## src/rtl/z80fi_insn_recorder_pkg.sv

```systemverilog
// Shared types for the z80fi instruction recorder: M-cycle codes, byte limit, FSM states.
package z80fi_pkg;

    typedef enum logic [2:0] {
        CYCLE_NONE     = 3'd0,
        CYCLE_M1       = 3'd1,
        CYCLE_RD_MEM   = 3'd2,
        CYCLE_WR_MEM   = 3'd3,
        CYCLE_RDWR_MEM = 3'd4,
        CYCLE_RD_IO    = 3'd5,
        CYCLE_WR_IO    = 3'd6,
        CYCLE_INTACK   = 3'd7
    } mcycle_t;

    localparam int INSN_MAX_BYTES = 4;

    typedef enum logic {
        IDLE    = 1'b0,
        COLLECT = 1'b1
    } rec_state_t;

endpackage

```

## src/rtl/z80fi_insn_recorder_if.sv

```systemverilog
// Trace-event inputs and record outputs of the recorder; the optional z80fi_order
// field exists only when Z80FI_ORDER_EN is defined.
interface z80fi_insn_recorder_if #(
    parameter int NUM_MCYCLES = 6
);
    logic                       fetch_valid;
    logic [7:0]                 fetch_byte;
    logic                       mcycle_done;
    logic [2:0]                 mcycle_type;
    logic [3:0]                 mcycle_tcycles;
    logic                       mem_rd_valid;
    logic [15:0]                mem_raddr;
    logic [7:0]                 mem_rdata;
    logic                       mem_wr_valid;
    logic [15:0]                mem_waddr;
    logic [7:0]                 mem_wdata;
    logic                       insn_retire;

    logic                       z80fi_valid;
    logic [31:0]                z80fi_insn;
    logic [2:0]                 z80fi_insn_len;
    logic [3*NUM_MCYCLES-1:0]   z80fi_mcycle_type;
    logic [4*NUM_MCYCLES-1:0]   z80fi_tcycles;
    logic [15:0]                z80fi_bus_raddr;
    logic [7:0]                 z80fi_bus_rdata;
    logic [15:0]                z80fi_bus_waddr;
    logic [7:0]                 z80fi_bus_wdata;
    logic                       z80fi_rd_seen;
    logic                       z80fi_wr_seen;
    logic                       z80fi_overflow;
`ifdef Z80FI_ORDER_EN
    logic [63:0]                z80fi_order;
`endif

    // The core-side trace source drives events and observes records.
    modport master (
        output fetch_valid, fetch_byte, mcycle_done, mcycle_type, mcycle_tcycles,
               mem_rd_valid, mem_raddr, mem_rdata, mem_wr_valid, mem_waddr, mem_wdata,
               insn_retire,
        input  z80fi_valid, z80fi_insn, z80fi_insn_len, z80fi_mcycle_type, z80fi_tcycles,
               z80fi_bus_raddr, z80fi_bus_rdata, z80fi_bus_waddr, z80fi_bus_wdata,
               z80fi_rd_seen, z80fi_wr_seen, z80fi_overflow
`ifdef Z80FI_ORDER_EN
        , input z80fi_order
`endif
    );

    modport slave (
        input  fetch_valid, fetch_byte, mcycle_done, mcycle_type, mcycle_tcycles,
               mem_rd_valid, mem_raddr, mem_rdata, mem_wr_valid, mem_waddr, mem_wdata,
               insn_retire,
        output z80fi_valid, z80fi_insn, z80fi_insn_len, z80fi_mcycle_type, z80fi_tcycles,
               z80fi_bus_raddr, z80fi_bus_rdata, z80fi_bus_waddr, z80fi_bus_wdata,
               z80fi_rd_seen, z80fi_wr_seen, z80fi_overflow
`ifdef Z80FI_ORDER_EN
        , output z80fi_order
`endif
    );

endinterface

```

## src/rtl/z80fi_insn_recorder_mcycle_log.sv

```systemverilog
// M-cycle slot log: in-order slot fill, overflow flag, and a merged view that already
// includes the M-cycle ending this cycle so a retire in the same cycle sees it.
module z80fi_mcycle_log
    import z80fi_pkg::*;
#(
    parameter int NUM_MCYCLES = 6
) (
    input  logic                     clk,
    input  logic                     reset,
    input  logic                     push,
    input  mcycle_t                  push_type,
    input  logic [3:0]               push_tc,
    input  logic                     clear,
    output logic [3*NUM_MCYCLES-1:0] types_merged,
    output logic [4*NUM_MCYCLES-1:0] tc_merged,
    output logic                     ovf_merged
);
    localparam int PW = $clog2(NUM_MCYCLES + 1);
    localparam logic [PW-1:0] FULL = PW'(NUM_MCYCLES);

    logic [PW-1:0] wptr_reg;
    logic          ovf_reg;
    logic          full;

    assign full       = (wptr_reg == FULL);
    assign ovf_merged = ovf_reg | (push & full);

    generate
        for (genvar gi = 0; gi < NUM_MCYCLES; gi++) begin : g_slot
            mcycle_t    type_reg;
            logic [3:0] tc_reg;
            logic       hit;

            assign hit = push && !full && (wptr_reg == PW'(gi));
            assign types_merged[3*gi +: 3] = hit ? push_type : type_reg;
            assign tc_merged[4*gi +: 4]    = hit ? push_tc   : tc_reg;

            always_ff @(posedge clk) begin
                if (reset || clear) begin
                    type_reg <= CYCLE_NONE;
                    tc_reg   <= 4'd0;
                end else if (hit) begin
                    type_reg <= push_type;
                    tc_reg   <= push_tc;
                end
            end
        end
    endgenerate

    always_ff @(posedge clk) begin
        if (reset || clear) begin
            wptr_reg <= '0;
            ovf_reg  <= 1'b0;
        end else if (push) begin
            if (full) begin
                ovf_reg <= 1'b1;
            end else begin
                wptr_reg <= wptr_reg + PW'(1);
            end
        end
    end

endmodule

```

## src/rtl/z80fi_insn_recorder.sv

```systemverilog
// Collects one instruction's trace events and emits a single-cycle z80fi record on retire.
// Defining Z80FI_ORDER_EN adds the 64-bit retired-record sequence number z80fi_order.
module z80fi_insn_recorder
    import z80fi_pkg::*;
#(
    parameter int NUM_MCYCLES = 6
) (
    input  logic                  clk,
    input  logic                  reset,
    z80fi_insn_recorder_if.slave  bus
);
    localparam logic [2:0] LEN_MAX = 3'(INSN_MAX_BYTES);

    rec_state_t  state_reg;
    logic [2:0]  len_reg;
    logic [31:0] bytes_reg;
    logic        byte_ovf_reg;
    logic        rd_seen_reg, wr_seen_reg;
    logic [15:0] raddr_reg, waddr_reg;
    logic [7:0]  rdata_reg, wdata_reg;

    logic [2:0]  len_next;
    logic [31:0] bytes_next;
    logic        byte_take, byte_ovf_next, rd_take, wr_take, any_event;
    logic [15:0] raddr_next, waddr_next;
    logic [7:0]  rdata_next, wdata_next;

    logic [3*NUM_MCYCLES-1:0] types_merged;
    logic [4*NUM_MCYCLES-1:0] tc_merged;
    logic                     mc_ovf_merged;

    // "_next" values are the accumulators with this cycle's events already merged in.
    assign byte_take     = bus.fetch_valid && (len_reg != LEN_MAX);
    assign len_next      = len_reg + 3'(byte_take);
    assign byte_ovf_next = byte_ovf_reg | (bus.fetch_valid & (len_reg == LEN_MAX));

    generate
        for (genvar gi = 0; gi < INSN_MAX_BYTES; gi++) begin : g_byte
            assign bytes_next[8*gi +: 8] = (byte_take && len_reg == 3'(gi))
                                           ? bus.fetch_byte : bytes_reg[8*gi +: 8];
        end
    endgenerate

    assign rd_take    = bus.mem_rd_valid && !rd_seen_reg;
    assign wr_take    = bus.mem_wr_valid && !wr_seen_reg;
    assign raddr_next = rd_take ? bus.mem_raddr : raddr_reg;
    assign rdata_next = rd_take ? bus.mem_rdata : rdata_reg;
    assign waddr_next = wr_take ? bus.mem_waddr : waddr_reg;
    assign wdata_next = wr_take ? bus.mem_wdata : wdata_reg;
    assign any_event  = bus.fetch_valid | bus.mcycle_done | bus.mem_rd_valid | bus.mem_wr_valid;

    z80fi_mcycle_log #(.NUM_MCYCLES(NUM_MCYCLES)) u_mcycle_log (
        .clk          (clk),
        .reset        (reset),
        .push         (bus.mcycle_done),
        .push_type    (mcycle_t'(bus.mcycle_type)),
        .push_tc      (bus.mcycle_tcycles),
        .clear        (bus.insn_retire),
        .types_merged (types_merged),
        .tc_merged    (tc_merged),
        .ovf_merged   (mc_ovf_merged)
    );

`ifdef Z80FI_ORDER_EN
    logic [63:0] order_cnt_reg;
`endif

    always_ff @(posedge clk) begin
        if (reset) begin
            state_reg             <= IDLE;
            len_reg               <= 3'd0;
            bytes_reg             <= 32'd0;
            byte_ovf_reg          <= 1'b0;
            rd_seen_reg           <= 1'b0;
            wr_seen_reg           <= 1'b0;
            raddr_reg             <= 16'd0;
            rdata_reg             <= 8'd0;
            waddr_reg             <= 16'd0;
            wdata_reg             <= 8'd0;
            bus.z80fi_valid       <= 1'b0;
            bus.z80fi_insn        <= 32'd0;
            bus.z80fi_insn_len    <= 3'd0;
            bus.z80fi_mcycle_type <= {NUM_MCYCLES{3'(CYCLE_NONE)}};
            bus.z80fi_tcycles     <= '0;
            bus.z80fi_bus_raddr   <= 16'd0;
            bus.z80fi_bus_rdata   <= 8'd0;
            bus.z80fi_bus_waddr   <= 16'd0;
            bus.z80fi_bus_wdata   <= 8'd0;
            bus.z80fi_rd_seen     <= 1'b0;
            bus.z80fi_wr_seen     <= 1'b0;
            bus.z80fi_overflow    <= 1'b0;
`ifdef Z80FI_ORDER_EN
            bus.z80fi_order       <= 64'd0;
            order_cnt_reg         <= 64'd0;
`endif
        end else begin
            bus.z80fi_valid <= 1'b0;
            if (bus.insn_retire) begin
                // A retire with no fetched byte is not an instruction; drop it silently.
                if (len_next != 3'd0) begin
                    bus.z80fi_valid       <= 1'b1;
                    bus.z80fi_insn        <= bytes_next;
                    bus.z80fi_insn_len    <= len_next;
                    bus.z80fi_mcycle_type <= types_merged;
                    bus.z80fi_tcycles     <= tc_merged;
                    bus.z80fi_bus_raddr   <= raddr_next;
                    bus.z80fi_bus_rdata   <= rdata_next;
                    bus.z80fi_bus_waddr   <= waddr_next;
                    bus.z80fi_bus_wdata   <= wdata_next;
                    bus.z80fi_rd_seen     <= rd_seen_reg | bus.mem_rd_valid;
                    bus.z80fi_wr_seen     <= wr_seen_reg | bus.mem_wr_valid;
                    bus.z80fi_overflow    <= byte_ovf_next | mc_ovf_merged;
`ifdef Z80FI_ORDER_EN
                    bus.z80fi_order       <= order_cnt_reg;
                    order_cnt_reg         <= order_cnt_reg + 64'd1;
`endif
                end
                state_reg    <= IDLE;
                len_reg      <= 3'd0;
                bytes_reg    <= 32'd0;
                byte_ovf_reg <= 1'b0;
                rd_seen_reg  <= 1'b0;
                wr_seen_reg  <= 1'b0;
                raddr_reg    <= 16'd0;
                rdata_reg    <= 8'd0;
                waddr_reg    <= 16'd0;
                wdata_reg    <= 8'd0;
            end else begin
                if (state_reg == IDLE && any_event) begin
                    state_reg <= COLLECT;
                end
                len_reg      <= len_next;
                bytes_reg    <= bytes_next;
                byte_ovf_reg <= byte_ovf_next;
                rd_seen_reg  <= rd_seen_reg | bus.mem_rd_valid;
                wr_seen_reg  <= wr_seen_reg | bus.mem_wr_valid;
                raddr_reg    <= raddr_next;
                rdata_reg    <= rdata_next;
                waddr_reg    <= waddr_next;
                wdata_reg    <= wdata_next;
            end
        end
    end

endmodule

```

## src/flat_wrapper.sv

```systemverilog
// flat-port wrapper written by rule: the top's interface ports become plain ports
module z80fi_insn_recorder_flat import z80fi_pkg::*;
#(
    parameter int NUM_MCYCLES = 6
)
  (clk, reset, bus_fetch_valid, bus_fetch_byte, bus_mcycle_done, bus_mcycle_type, bus_mcycle_tcycles, bus_mem_rd_valid, bus_mem_raddr, bus_mem_rdata, bus_mem_wr_valid, bus_mem_waddr, bus_mem_wdata, bus_insn_retire, bus_z80fi_valid, bus_z80fi_insn, bus_z80fi_insn_len, bus_z80fi_mcycle_type, bus_z80fi_tcycles, bus_z80fi_bus_raddr, bus_z80fi_bus_rdata, bus_z80fi_bus_waddr, bus_z80fi_bus_wdata, bus_z80fi_rd_seen, bus_z80fi_wr_seen, bus_z80fi_overflow);
  z80fi_insn_recorder_if #(.NUM_MCYCLES(NUM_MCYCLES)) bus_i ();
  input  logic clk;
  input  logic reset;
  input wire logic [$bits(bus_i.fetch_valid)-1:0] bus_fetch_valid;
  input wire logic [$bits(bus_i.fetch_byte)-1:0] bus_fetch_byte;
  input wire logic [$bits(bus_i.mcycle_done)-1:0] bus_mcycle_done;
  input wire logic [$bits(bus_i.mcycle_type)-1:0] bus_mcycle_type;
  input wire logic [$bits(bus_i.mcycle_tcycles)-1:0] bus_mcycle_tcycles;
  input wire logic [$bits(bus_i.mem_rd_valid)-1:0] bus_mem_rd_valid;
  input wire logic [$bits(bus_i.mem_raddr)-1:0] bus_mem_raddr;
  input wire logic [$bits(bus_i.mem_rdata)-1:0] bus_mem_rdata;
  input wire logic [$bits(bus_i.mem_wr_valid)-1:0] bus_mem_wr_valid;
  input wire logic [$bits(bus_i.mem_waddr)-1:0] bus_mem_waddr;
  input wire logic [$bits(bus_i.mem_wdata)-1:0] bus_mem_wdata;
  input wire logic [$bits(bus_i.insn_retire)-1:0] bus_insn_retire;
  output wire logic [$bits(bus_i.z80fi_valid)-1:0] bus_z80fi_valid;
  output wire logic [$bits(bus_i.z80fi_insn)-1:0] bus_z80fi_insn;
  output wire logic [$bits(bus_i.z80fi_insn_len)-1:0] bus_z80fi_insn_len;
  output wire logic [$bits(bus_i.z80fi_mcycle_type)-1:0] bus_z80fi_mcycle_type;
  output wire logic [$bits(bus_i.z80fi_tcycles)-1:0] bus_z80fi_tcycles;
  output wire logic [$bits(bus_i.z80fi_bus_raddr)-1:0] bus_z80fi_bus_raddr;
  output wire logic [$bits(bus_i.z80fi_bus_rdata)-1:0] bus_z80fi_bus_rdata;
  output wire logic [$bits(bus_i.z80fi_bus_waddr)-1:0] bus_z80fi_bus_waddr;
  output wire logic [$bits(bus_i.z80fi_bus_wdata)-1:0] bus_z80fi_bus_wdata;
  output wire logic [$bits(bus_i.z80fi_rd_seen)-1:0] bus_z80fi_rd_seen;
  output wire logic [$bits(bus_i.z80fi_wr_seen)-1:0] bus_z80fi_wr_seen;
  output wire logic [$bits(bus_i.z80fi_overflow)-1:0] bus_z80fi_overflow;
  assign bus_i.fetch_valid = bus_fetch_valid;
  assign bus_i.fetch_byte = bus_fetch_byte;
  assign bus_i.mcycle_done = bus_mcycle_done;
  assign bus_i.mcycle_type = bus_mcycle_type;
  assign bus_i.mcycle_tcycles = bus_mcycle_tcycles;
  assign bus_i.mem_rd_valid = bus_mem_rd_valid;
  assign bus_i.mem_raddr = bus_mem_raddr;
  assign bus_i.mem_rdata = bus_mem_rdata;
  assign bus_i.mem_wr_valid = bus_mem_wr_valid;
  assign bus_i.mem_waddr = bus_mem_waddr;
  assign bus_i.mem_wdata = bus_mem_wdata;
  assign bus_i.insn_retire = bus_insn_retire;
  assign bus_z80fi_valid = bus_i.z80fi_valid;
  assign bus_z80fi_insn = bus_i.z80fi_insn;
  assign bus_z80fi_insn_len = bus_i.z80fi_insn_len;
  assign bus_z80fi_mcycle_type = bus_i.z80fi_mcycle_type;
  assign bus_z80fi_tcycles = bus_i.z80fi_tcycles;
  assign bus_z80fi_bus_raddr = bus_i.z80fi_bus_raddr;
  assign bus_z80fi_bus_rdata = bus_i.z80fi_bus_rdata;
  assign bus_z80fi_bus_waddr = bus_i.z80fi_bus_waddr;
  assign bus_z80fi_bus_wdata = bus_i.z80fi_bus_wdata;
  assign bus_z80fi_rd_seen = bus_i.z80fi_rd_seen;
  assign bus_z80fi_wr_seen = bus_i.z80fi_wr_seen;
  assign bus_z80fi_overflow = bus_i.z80fi_overflow;
  z80fi_insn_recorder #(.NUM_MCYCLES(NUM_MCYCLES)) u_core (.clk(clk), .reset(reset), .bus(bus_i));
endmodule
```

## config.mk

```make
export PLATFORM = asap7
export DESIGN_NAME = z80fi_insn_recorder_flat
export DESIGN_NICKNAME = d
export VERILOG_FILES = /design/src/rtl/z80fi_insn_recorder_pkg.sv /design/src/rtl/z80fi_insn_recorder_if.sv /design/src/rtl/z80fi_insn_recorder_mcycle_log.sv /design/src/rtl/z80fi_insn_recorder.sv /design/src/flat_wrapper.sv
export SDC_FILE = /design/constraint.sdc
export NUM_CORES = 1
export LEC_CHECK = 0
export BUFFER_PORTS_ARGS = -buffer_cell BUFx2_ASAP7_75t_R
export CORE_AREA = 1 1 18 18.2
export CORNER = BC
export CTS_BUF_LIST = BUFx8_ASAP7_75t_R
export CTS_CLUSTER_DIAMETER = 30
export DETAILED_ROUTE_END_ITERATION = 8
export DIE_AREA = 0 0 19 19.2
export HOLD_SLACK_MARGIN = 8.0
export MAX_ROUTING_LAYER = M5
export PLACE_DENSITY = 0.87
export SYNTH_ARGS = -nofsm -noshare
export SYNTH_HDL_FRONTEND = slang
export SYNTH_SLANG_ARGS = --single-unit
```

## constraint.sdc

```tcl
# times in ps, capacitances in fF
create_clock -name clk -period 370 [get_ports clk]
set_clock_uncertainty 5 [all_clocks]
set_input_delay 0 -clock clk [delete_from_list [all_inputs] [get_ports clk]]
set_output_delay 0 -clock clk [all_outputs]
set_load 1 [all_outputs]
```

==> impl_metrics.csv, run 1 <==
group,metric,value,unit
finish,fillers,1151,
synth,yosys_warnings,1,
pwr,p_int,0.00175,W
synth,yosysSeqAreaShare,47.3,%
critical_path,cp.required,420,ps
floorplan,placeableCoreArea,288,sq um
timing,fmax,3.45,GHz
clock_tree,clockBufferDepth,3,
route,first_pass_iters,4,
synth,syn_avg_cell_area,0.145,sq um
timing,hold_viol_final,0,
timing,final.min_clock_period,289,ps
critical_path,crit_fanout,25,
pwr,power.density,11400,nW/um^2
pwr,p_total,0.00235,W
synth,synthesis.nets,1181,
timing,setup_violations,0,
floorplan,num_rows,63,
synth,syn_inst,1111,
synth,ys_ff_latch,261,
route,routed_wl,3760,microns
route,route.detailed.drc,0,
global_route,grt_use_m4,2.96,%
place,routabilityCongestion,0.631,
finish,drive_gt1_share,45.5,%
place,dpl.hpwl,2080,microns
global_route,grt_max_degree,55,
pwr,p_comb_share,15.1,%
route,vias_per_cell,6.94,
job,cap_violations,0,
global_route,m2_usage,25.6,%
clock_tree,clock_latency,63,ps
route,vias,12200,
route,ant_nets,0,
worst_hold_path,hp-class,"input port to flip-flop",
timing,hold_ws,8.97,ps
global_route,top_usage_layer,"M3",
floorplan,die-area,365,sq um
finish,final_cell_mix,"548 x BUFx2, 261 x DFFHQNx1, 164 x INVx1, 127 x NOR2x1, 75 x OAI22x1",
route,wl_per_cell,2.13,microns
pwr,pwr-share-clk,36.7,%
timing,tightestPinTransition,172,ps
pwr,vdd_drop_max,4.97,mV
timing,tns,0,ps
finish,synthToLayoutAreaGrowth,27.6,%
clock_tree,cts.repair.resized,0,
clock_tree,clkTransAtPathRegs,12,ps
timing,timing.final.crit_share,78.2,%
clock_tree,clock-sinks,261,
floorplan,die_y,19.2,microns
floorplan,initial_utilization,55.8,%
global_route,grt_pass1_wl,5720,microns
place,dp_worst_setup_slack,98.8,ps
route,drtIter0Drc,325,
global_route,grt_pass1_vias,11600,
timing,maxSlewHeadroom,46.4,%
pwr,p_sw_share,25.4,%
outcome,run_status,"complete, no violations",
global_route,grt_util_m3,25.9,%
critical_path,critPathKind,"flip-flop to flip-flop",
clock_tree,post-cts-setup-buffers,0,
pwr,p_sw,0.000596,W
place,io_buffers,198,
finish,final_common_cell,"BUFx2",
critical_path,worstSetupEndpointType,"flip-flop",
clock_tree,cts_tree,"built",
floorplan,die_width,19,microns
finish,antenna_cells,0,
finish,nets,1688,
synth,synth_top_area_share,47.3,%
global_route,groute.usage.overall,15.4,%
pwr,pwr-share-seq,48.2,%
synth,ys_types,29,
clock_tree,numCtsBuffers,29,
synth,syn-cell-area,161,sq um
synth,yosysTopAreaCell,"DFFHQNx1",
floorplan,io_pins,199,
timing,finalMaxSlewViolations,0,
timing,rsz0062_at_grt,"false",
timing,setup_slack,80.5,ps
critical_path,arrival,339,ps
clock_tree,root_buffer,"BUFx8",
critical_path,startpoint_type,"flip-flop",
synth,yosys-top-cells-area,"DFFHQNx1 47%, NOR2x1 6.9%, OAI22x1 6.8%",
pwr,p_leak,117,nW
clock_tree,cts-htree-levels,1,
global_route,gr-total-overflow,0,
[power groups by stage]
stage               Combinational [W]  Clock, W  Sequential [W]
floorplan                    0.000221         0         0.00116
global placement             0.000261         0         0.00116
detailed placement           0.000263         0         0.00116
CTS                          0.000329  0.000858         0.00113
global route                 0.000367  0.000892         0.00113
finish                       0.000354  0.000861         0.00113
[layer usage]
layer / routed length [microns] / vias to the layer above
M1: - / 4773
M5: 138 / 0
M4: 361 / 156
M3: 1960 / 860
M6: 0 / 0
M2: 1300 / 6459
M7: 0 / -
[kinds of logic (layout without fill, tap and decap cells)]
family,count (synthesis),count (layout),share of synthesized area (%)
AOI/OAI and AO/OA,268,268,21.7
xor gates and xnor gates,1,1,0.0996
buffers and inverters,246,775,9.70
DFF,261,261,47.3
and+or+nand+nor,335,335,21.2
[synth_stat cells, drive strengths merged]
master,instances
OAI22,75
AND2,55
INV,156
OR2,3
XNOR2,1
AOI21,4
OA31,4
NAND2,24
AND5,15
NOR3,49
OA211,50
AOI211,52
AND4,42
OAI21,1
AO31,1
BUF,90
NOR2,127
AND3,9
DFFHQN,261
AO21,63
OA21,18
OR4,4
OR3,7
[cell type report]
cell class              instances  area, sq um  area share [%]
clock buffers                  38         6.65            3.24
clock inverters                15         1.02           0.497
inverters                     156         6.84            3.33
multi-input cells             604         69.3            33.7
flip-flops and latches        261         76.1            37.0
well taps                     126         3.67            1.79
repair buffers                566         41.9            20.4
[what timing repair did]
item	CTS	global route
setup endpoints to repair	0	0
hold endpoints to repair	260	169
hold buffers	285	65
[final timing paths]
path	end	start	cells after the start	slack [ps]
setup / recovery	u_core.bus.z80fi_mcycle_type[1]$_SDFFE_PP0P_	u_core.len_reg[1]$_SDFF_PP0_	6	81
hold / removal	u_core.bytes_reg[17]$_SDFF_PP0_	bus_fetch_valid	5	9
setup reg to reg	u_core.bus.z80fi_mcycle_type[1]$_SDFFE_PP0P_	u_core.len_reg[1]$_SDFF_PP0_	6	81
hold reg to reg	u_core.bus.z80fi_insn[4]$_SDFFE_PP0P_	u_core.bus.z80fi_insn[4]$_SDFFE_PP0P_	1	31
[worst max-delay path, cell delays in order (launching register included)]
cell      delay (ps)
DFFHQNx1          61
INVx2             34
OR3x1             37
AO21x2            63
BUFx6f            38
OAI22x1           14
BUFx2             17
[per-stage QoR]
step           instances  instance area, sq um  util (%)
2_1_floorplan       1111                   161         -
3_3_place_gp        1363                   172      59.7
3_5_place_dp        1363                   172      59.7
4_1_cts             1701                   201      69.6
5_1_grt             1766                   205      71.2
6_report            1766                   205      71.2
(Power assumes the default switching activity.)
==> inputs of run 2 (changes only) <==
- clock period: 370 -> 270 ps (I/O delays scaled with it)
==> run 2 against run 1 <==
Effect of this change:
- critical path depth decreased by 1
- cell area is essentially flat
- sequential power is 37% higher
- global-route usage rose by 0.071 points
- core utilization increased by 0.066 points
- routed wire length rose by 3.5%
- critical endpoint is now u_core.bus.z80fi_bus_waddr[9]$_SDFFE_PP0P_
- largest cell class unchanged
==> impl_metrics.csv, run 2 (synthesis results as in run 1) <==
group,metric,value,unit
finish,nets,1696,
global_route,groute.usage.overall,15.4,%
clock_tree,numCtsBuffers,29,
pwr,p_int,0.00237,W
place,dpl.hpwl,2070,microns
pwr,pwr-share-seq,48.8,%
route,m4_length,409,microns
clock_tree,root_buffer,"BUFx8",
floorplan,die_y,19.2,microns
floorplan,placeableCoreArea,288,sq um
global_route,gr-total-overflow,0,
pwr,p_leak,117,nW
route,route.detailed.drc,0,
clock_tree,clkTransAtPathRegs,12,ps
timing,hold_viol_final,0,
pwr,p_comb_share,15.5,%
floorplan,die_width,19,microns
finish,final_common_cell,"BUFx2",
finish,final_cells,1772,
route,wl_m2,1330,microns
critical_path,cp.required,314,ps
route,ant_nets,0,
timing,fmax,3.91,GHz
route,drtIter0Drc,327,
timing,setup_violations,0,
timing,rsz0062_at_grt,"false",
route,vias_per_cell,7.01,
pwr,vdd_drop_max,7.16,mV
critical_path,arrival,300,ps
worst_hold_path,hold_depth,8,
job,cap_violations,0,
floorplan,io_pins,199,
timing,final.min_clock_period,256,ps
route,first_pass_iters,5,
critical_path,r2r_slack,14,ps
global_route,grt_pass1_wl,5760,microns
global_route,grt_pass1_vias,11600,
worst_hold_path,hp-class,"input port to flip-flop",
clock_tree,clock_latency,63,ps
timing,maxSlewHeadroom,46.9,%
floorplan,num_rows,63,
global_route,grt_max_degree,55,
place,placed_cells,1373,
pwr,p_sw_share,25.5,%
route,vias,12400,
timing,tightestPinTransition,170,ps
finish,antenna_cells,0,
pwr,power.density,15500,nW/um^2
pwr,p_sw,0.000812,W
timing,timing.final.crit_share,94.8,%
timing,finalMaxSlewViolations,0,
critical_path,reg2reg_depth,5,
outcome,run_status,"complete, no violations",
route,routed_wl,3890,microns
critical_path,crit_fanout,54,
finish,final_cell_mix,"546 x BUFx2, 260 x DFFHQNx1, 167 x INVx1, 127 x NOR2x1, 75 x OAI22x1",
clock_tree,cts_tree,"built",
worst_hold_path,min_to,"u_core.raddr_reg[7]$_SDFF_PP0_",
finish,synthToLayoutAreaGrowth,27.8,%
floorplan,die-area,365,sq um
critical_path,startpoint_type,"flip-flop",
finish,fillers,1172,
worst_hold_path,hold_start,"bus_mem_raddr[7]",
route,wl_per_cell,2.20,microns
pwr,pwr-share-clk,35.8,%
critical_path,worstSetupEndpointType,"flip-flop",
clock_tree,cts-htree-levels,1,
place,routabilityCongestion,0.625,
critical_path,reg2reg_from,"u_core.len_reg[1]$_SDFF_PP0_",
critical_path,critPathKind,"flip-flop to flip-flop",
clock_tree,post-cts-setup-buffers,0,
finish,drive_gt1_share,45.6,%
place,post_dp_cell_area,173,sq um
timing,tns,0,ps
critical_path,r2r-end,"u_core.bus.z80fi_bus_waddr[9]$_SDFFE_PP0P_",
clock_tree,clock-sinks,261,
clock_tree,clockBufferDepth,3,
pwr,p_total,0.00318,W
finish,final_area,206,sq um
timing,hold_ws,9.10,ps
floorplan,initial_utilization,55.8,%
place,io_buffers,198,
route,m3_length,1980,microns
## run 2: how the worst max path moves through the flow
stage                                             from                                      endpoint  slack [ps]  cells past startpoint
final                     u_core.len_reg[1]$_SDFF_PP0_    u_core.bus.z80fi_bus_waddr[9]$_SDFFE_PP0P_          14                      5
after global routing      u_core.len_reg[1]$_SDFF_PP0_    u_core.bus.z80fi_bus_raddr[5]$_SDFFE_PP0P_           8                      6
after CTS                 u_core.len_reg[1]$_SDFF_PP0_    u_core.bus.z80fi_bus_raddr[5]$_SDFFE_PP0P_           7                      6
after detailed placement  u_core.len_reg[1]$_SDFF_PP0_    u_core.bus.z80fi_bus_wdata[3]$_SDFFE_PP0P_          19                      5
after global placement    u_core.len_reg[1]$_SDFF_PP0_    u_core.bus.z80fi_bus_wdata[6]$_SDFFE_PP0P_          23                      5
after floorplan           u_core.len_reg[1]$_SDFF_PP0_  u_core.bus.z80fi_mcycle_type[7]$_SDFFE_PP0P_          86                      8
## run 2: layer usage
layer  global-route usage, %  part of all wire, %  up-vias
M1                         -                    -     4787
M2                      26.0                   34     6598
M3                      25.7                   51      881
M4                      3.17                   11      156
M5                      2.47                  4.3        0
M6                         -                    0        0
M7                         -                    0        -
## run 2: area by class of cell
class	count	area, sq um	share of cell area, %
sequential	261	76.1	37.0
multi-input combinational	604	69.3	33.7
timing repair buffer	574	42.7	20.7
inverter	156	6.85	3.33
clock buffer	36	6.30	3.06
tap	126	3.67	1.79
clock inverter	15	0.744	0.362
## run 2: power groups by stage
| stage | clock [W] | sequential, W | combinational, W |
|---|---|---|---|
| floorplan | 0 | 0.00159 | 0.000303 |
| global placement | 0 | 0.00159 | 0.000361 |
| detailed placement | 0 | 0.00159 | 0.000364 |
| CTS | 0.00113 | 0.00155 | 0.000455 |
| global route | 0.00118 | 0.00155 | 0.000509 |
| finish | 0.00114 | 0.00155 | 0.000491 |
## run 2: what timing repair did
action	4_1_cts	5_1_grt
hold buffers	286	62
endpoints found under the hold margin	260	129
resized for setup	0	2
endpoints found under the setup margin	0	33
## run 2: stage by stage
step / utilization (%) / setup slack (ps)
CTS: 69.7 / 7.30
detailed placement: 60.0 / 18.7
floorplan: - / 85.8
global route: 71.3 / 8.42
finish: 71.3 / 14.1
global placement: 60.0 / 22.6
## run 2: worst max-delay path: stages, from the launching register on
cell and delay [ps]:
DFFHQNx2 57, INVx3 24, OR3x1 34, BUFx3 38, OA211x2 51, AOI211x1 14
==> inputs of run 3 (changes only) <==
- ABC_AREA: unset -> 1
- CORE_AREA: 1 1 18 18.2 -> 1 1 18.8 19
- DIE_AREA: 0 0 19 19.2 -> 0 0 19.8 20
==> run 3 against run 2 <==
Effect of this change:
- the flow now finishes with violations (negative setup slack)
- flip-flop and latch count stayed put
- global-route usage is 0.48 points lower
- sequential share of layout area is 3.2 points lower
- hold slack better by 1.7 ps
- critical endpoint is now u_core.bus.z80fi_bus_wdata[1]$_SDFFE_PP0P_
- largest power group unchanged
==> impl_metrics.csv, run 3 <==
group,metric,value,unit
worst_hold_path,hold_depth,6,
pwr,p_leak,149,nW
clock_tree,post-cts-setup-buffers,0,
floorplan,num_rows,66,
timing,finalMaxSlewViolations,0,
outcome,run_status,"complete, but fails checks",
synth,yosysSeqAreaShare,42.9,%
finish,final_cell_mix,"576 x BUFx2, 260 x DFFHQNx1, 211 x NAND2x1, 170 x INVx1, 129 x AND2x2",
clock_tree,clockBufferDepth,3,
timing,fmax,3.66,GHz
synth,synth_async_sr_flop_share,0,%
critical_path,arrival,328,ps
timing,final.min_clock_period,273,ps
pwr,power.density,14600,nW/um^2
route,wl_m2,1370,microns
synth,yosysMostFrequentCell,"DFFHQNx1",
outcome,violations,"negative setup slack",
worst_hold_path,hold_start,"reset",
route,m3_length,2020,microns
finish,final_common_cell,"BUFx2",
route,vias_per_cell,6.22,
pwr,p_total,0.00328,W
synth,ys_types,24,
finish,antenna_cells,0,
pwr,vdd_drop_max,5.85,mV
route,wl_per_cell,1.90,microns
clock_tree,numCtsBuffers,30,
floorplan,die_width,19.8,microns
route,ant_nets,0,
floorplan,die-area,396,sq um
critical_path,r2r-end,"u_core.bus.z80fi_bus_wdata[1]$_SDFFE_PP0P_",
global_route,groute.usage.overall,14.9,%
place,io_buffers,198,
synth,synth_flop_cell,"DFFHQNx1",
timing,hold_viol_final,0,
finish,nets,1953,
synth,syn-cell-area,177,sq um
route,drtIter0Drc,248,
synth,yosysTopAreaCell,"DFFHQNx1",
synth,syn_avg_cell_area,0.134,sq um
route,routed_wl,3860,microns
timing,tightestPinTransition,151,ps
timing,setup_slack,-2.89,ps
clock_tree,cts-htree-levels,1,
route,first_pass_iters,3,
clock_tree,clock-sinks,261,
clock_tree,clkTransAtPathRegs,12,ps
job,cap_violations,0,
timing,maxSlewHeadroom,52.9,%
worst_hold_path,min_to,"u_core.bus.z80fi_tcycles[23]$_SDFFE_PP0P_",
critical_path,reg2reg_from,"u_core.len_reg[0]$_SDFF_PP0_",
floorplan,die_y,20,microns
global_route,gr-total-overflow,0,
synth,yosys-top-cells-area,"DFFHQNx1 43%, NAND2x1 10%, NAND2x2 9.2%",
synth,ys_ff_latch,261,
timing,setup_violations,2,
floorplan,initial_utilization,56.0,%
critical_path,startpoint_type,"flip-flop",
global_route,grt_pass1_wl,6060,microns
finish,final_cells,2038,
critical_path,worstSetupEndpointType,"flip-flop",
clock_tree,cts_tree,"built",
global_route,grt_max_degree,83,
critical_path,critPathKind,"flip-flop to flip-flop",
synth,syn_inst,1328,
finish,fillers,1275,
synth,synth_top_area_share,42.9,%
place,routabilityCongestion,0.585,
worst_hold_path,hp-class,"input port to flip-flop",
synth,yosys_warnings,1,
clock_tree,clock_latency,64,ps
route,m4_length,363,microns
synth,synth_common_cells,"261 x DFFHQNx1, 211 x NAND2x1, 163 x INVx1, 129 x AND2x2, 126 x AOI21x1",
global_route,grt_pass1_vias,12400,
floorplan,io_pins,199,
critical_path,crit_fanout,68,
finish,drive_gt1_share,50.2,%
synth,synthesis.nets,1398,
critical_path,cp.required,325,ps
finish,synthToLayoutAreaGrowth,26.8,%
critical_path,r2r_slack,-3,ps
route,vias,12700,
place,dpl.hpwl,2160,microns
timing,hold_ws,10.8,ps
route,route.detailed.drc,0,
floorplan,placeableCoreArea,317,sq um
place,placed_cells,1604,
timing,timing.final.crit_share,101,%
clock_tree,root_buffer,"BUFx8",
critical_path,reg2reg_depth,9,
-- run 3: cell count changes after synthesis, moves of 52 or more --
| cell | change |
|---|---|
| NAND2x2 | +109 |
| NAND2x1 | +190 |
| AND2x2 | +74 |
| OAI22x1 | -75 |
| AOI211x1 | -52 |
| AOI21x1 | +122 |
-- run 3: per-stage QoR --
stage	setup WS, ps	TNS [ps]	cell area [sq um]	utilization (%)
6_report	-2.89	-4.24	225	71.0
3_5_place_dp	25.2	0	189	59.8
3_3_place_gp	23.8	0	189	59.8
4_1_cts	12.0	0	222	70.0
5_1_grt	-7.77	-80.7	225	71.0
2_1_floorplan	64.2	0	177	-
-- run 3: power by group --
| group | total (W) | internal, W | switching [W] | leakage, nW |
|---|---|---|---|---|
| Sequential | 0.00153 | 0.00151 | 0.0000146 | 43.0 |
| Clock | 0.00123 | 0.000695 | 0.000536 | 6.62 |
| Combinational | 0.000524 | 0.000226 | 0.000298 | 99.7 |
| Total | 0.00328 | 0.00243 | 0.000849 | 149 |
-- run 3: kinds of logic (layout without fill, tap and decap cells) --
logic type | Yosys count | count (layout) | synth area share, %
flip-flops | 261 | 261 | 42.9
AND/OR/NAND/NOR | 556 | 556 | 31.3
XOR/XNOR | 3 | 3 | 0.271
AO/OA/AOI/OAI | 262 | 262 | 15.8
buffers and inverters | 246 | 824 | 9.65
-- run 3: timing repair --
| item | in CTS | in global routing |
|---|---|---|
| resized for setup | 0 | 1 |
| endpoints found under the setup margin | 0 | 2 |
| hold endpoints to repair | 261 | 108 |
| hold buffers | 333 | 46 |
-- run 3: critical path, stage by stage, from the launching register on --
cell and delay, ps:
DFFHQNx2 61, BUFx3 24, NAND3x1 14, NAND2x1 15, NAND2x1 16, OAI21x1 18
BUFx24 29, NAND2x1 26, AOI21x1 10, BUFx2 18
-- run 3: how the worst max path moves through the flow --
stage	from	endpoint	slack, ps	depth (start not counted)
floorplan	u_core.len_reg[0]$_SDFF_PP0_	u_core.bus.z80fi_bus_raddr[15]$_SDFFE_PP0P_	64	10
global placement	u_core.len_reg[0]$_SDFF_PP0_	u_core.bus.z80fi_tcycles[5]$_SDFFE_PP0P_	24	8
detailed placement	u_core.len_reg[0]$_SDFF_PP0_	u_core.bus.z80fi_bus_waddr[11]$_SDFFE_PP0P_	25	8
CTS	u_core.len_reg[0]$_SDFF_PP0_	u_core.bus.z80fi_bus_wdata[1]$_SDFFE_PP0P_	12	10
global route	u_core.len_reg[1]$_SDFF_PP0_	u_core.bus.z80fi_tcycles[15]$_SDFFE_PP0P_	-8	9
finish	u_core.len_reg[0]$_SDFF_PP0_	u_core.bus.z80fi_bus_wdata[1]$_SDFFE_PP0P_	-3	9
-- run 3: final cells by class --
cell class	instances	area [sq um]	share of cell area, %
flip-flops and latches	261	76.1	33.8
multi-input cells	821	84.2	37.4
clock inverters	14	0.744	0.331
inverters	167	7.48	3.33
well taps	132	3.85	1.71
repair buffers	602	45.3	20.2
clock buffers	41	7.17	3.19
-- run 3: routing by layer --
layer | vias up | share of wire (%) | GRT usage [%]
M3 | 691 | 52 | 25.1
M5 | 0 | 2.7 | 2.30
M6 | 0 | 0 | -
M7 | - | 0 | -
M4 | 137 | 9.4 | 2.62
M2 | 6714 | 36 | 25.4
M1 | 5135 | - | -
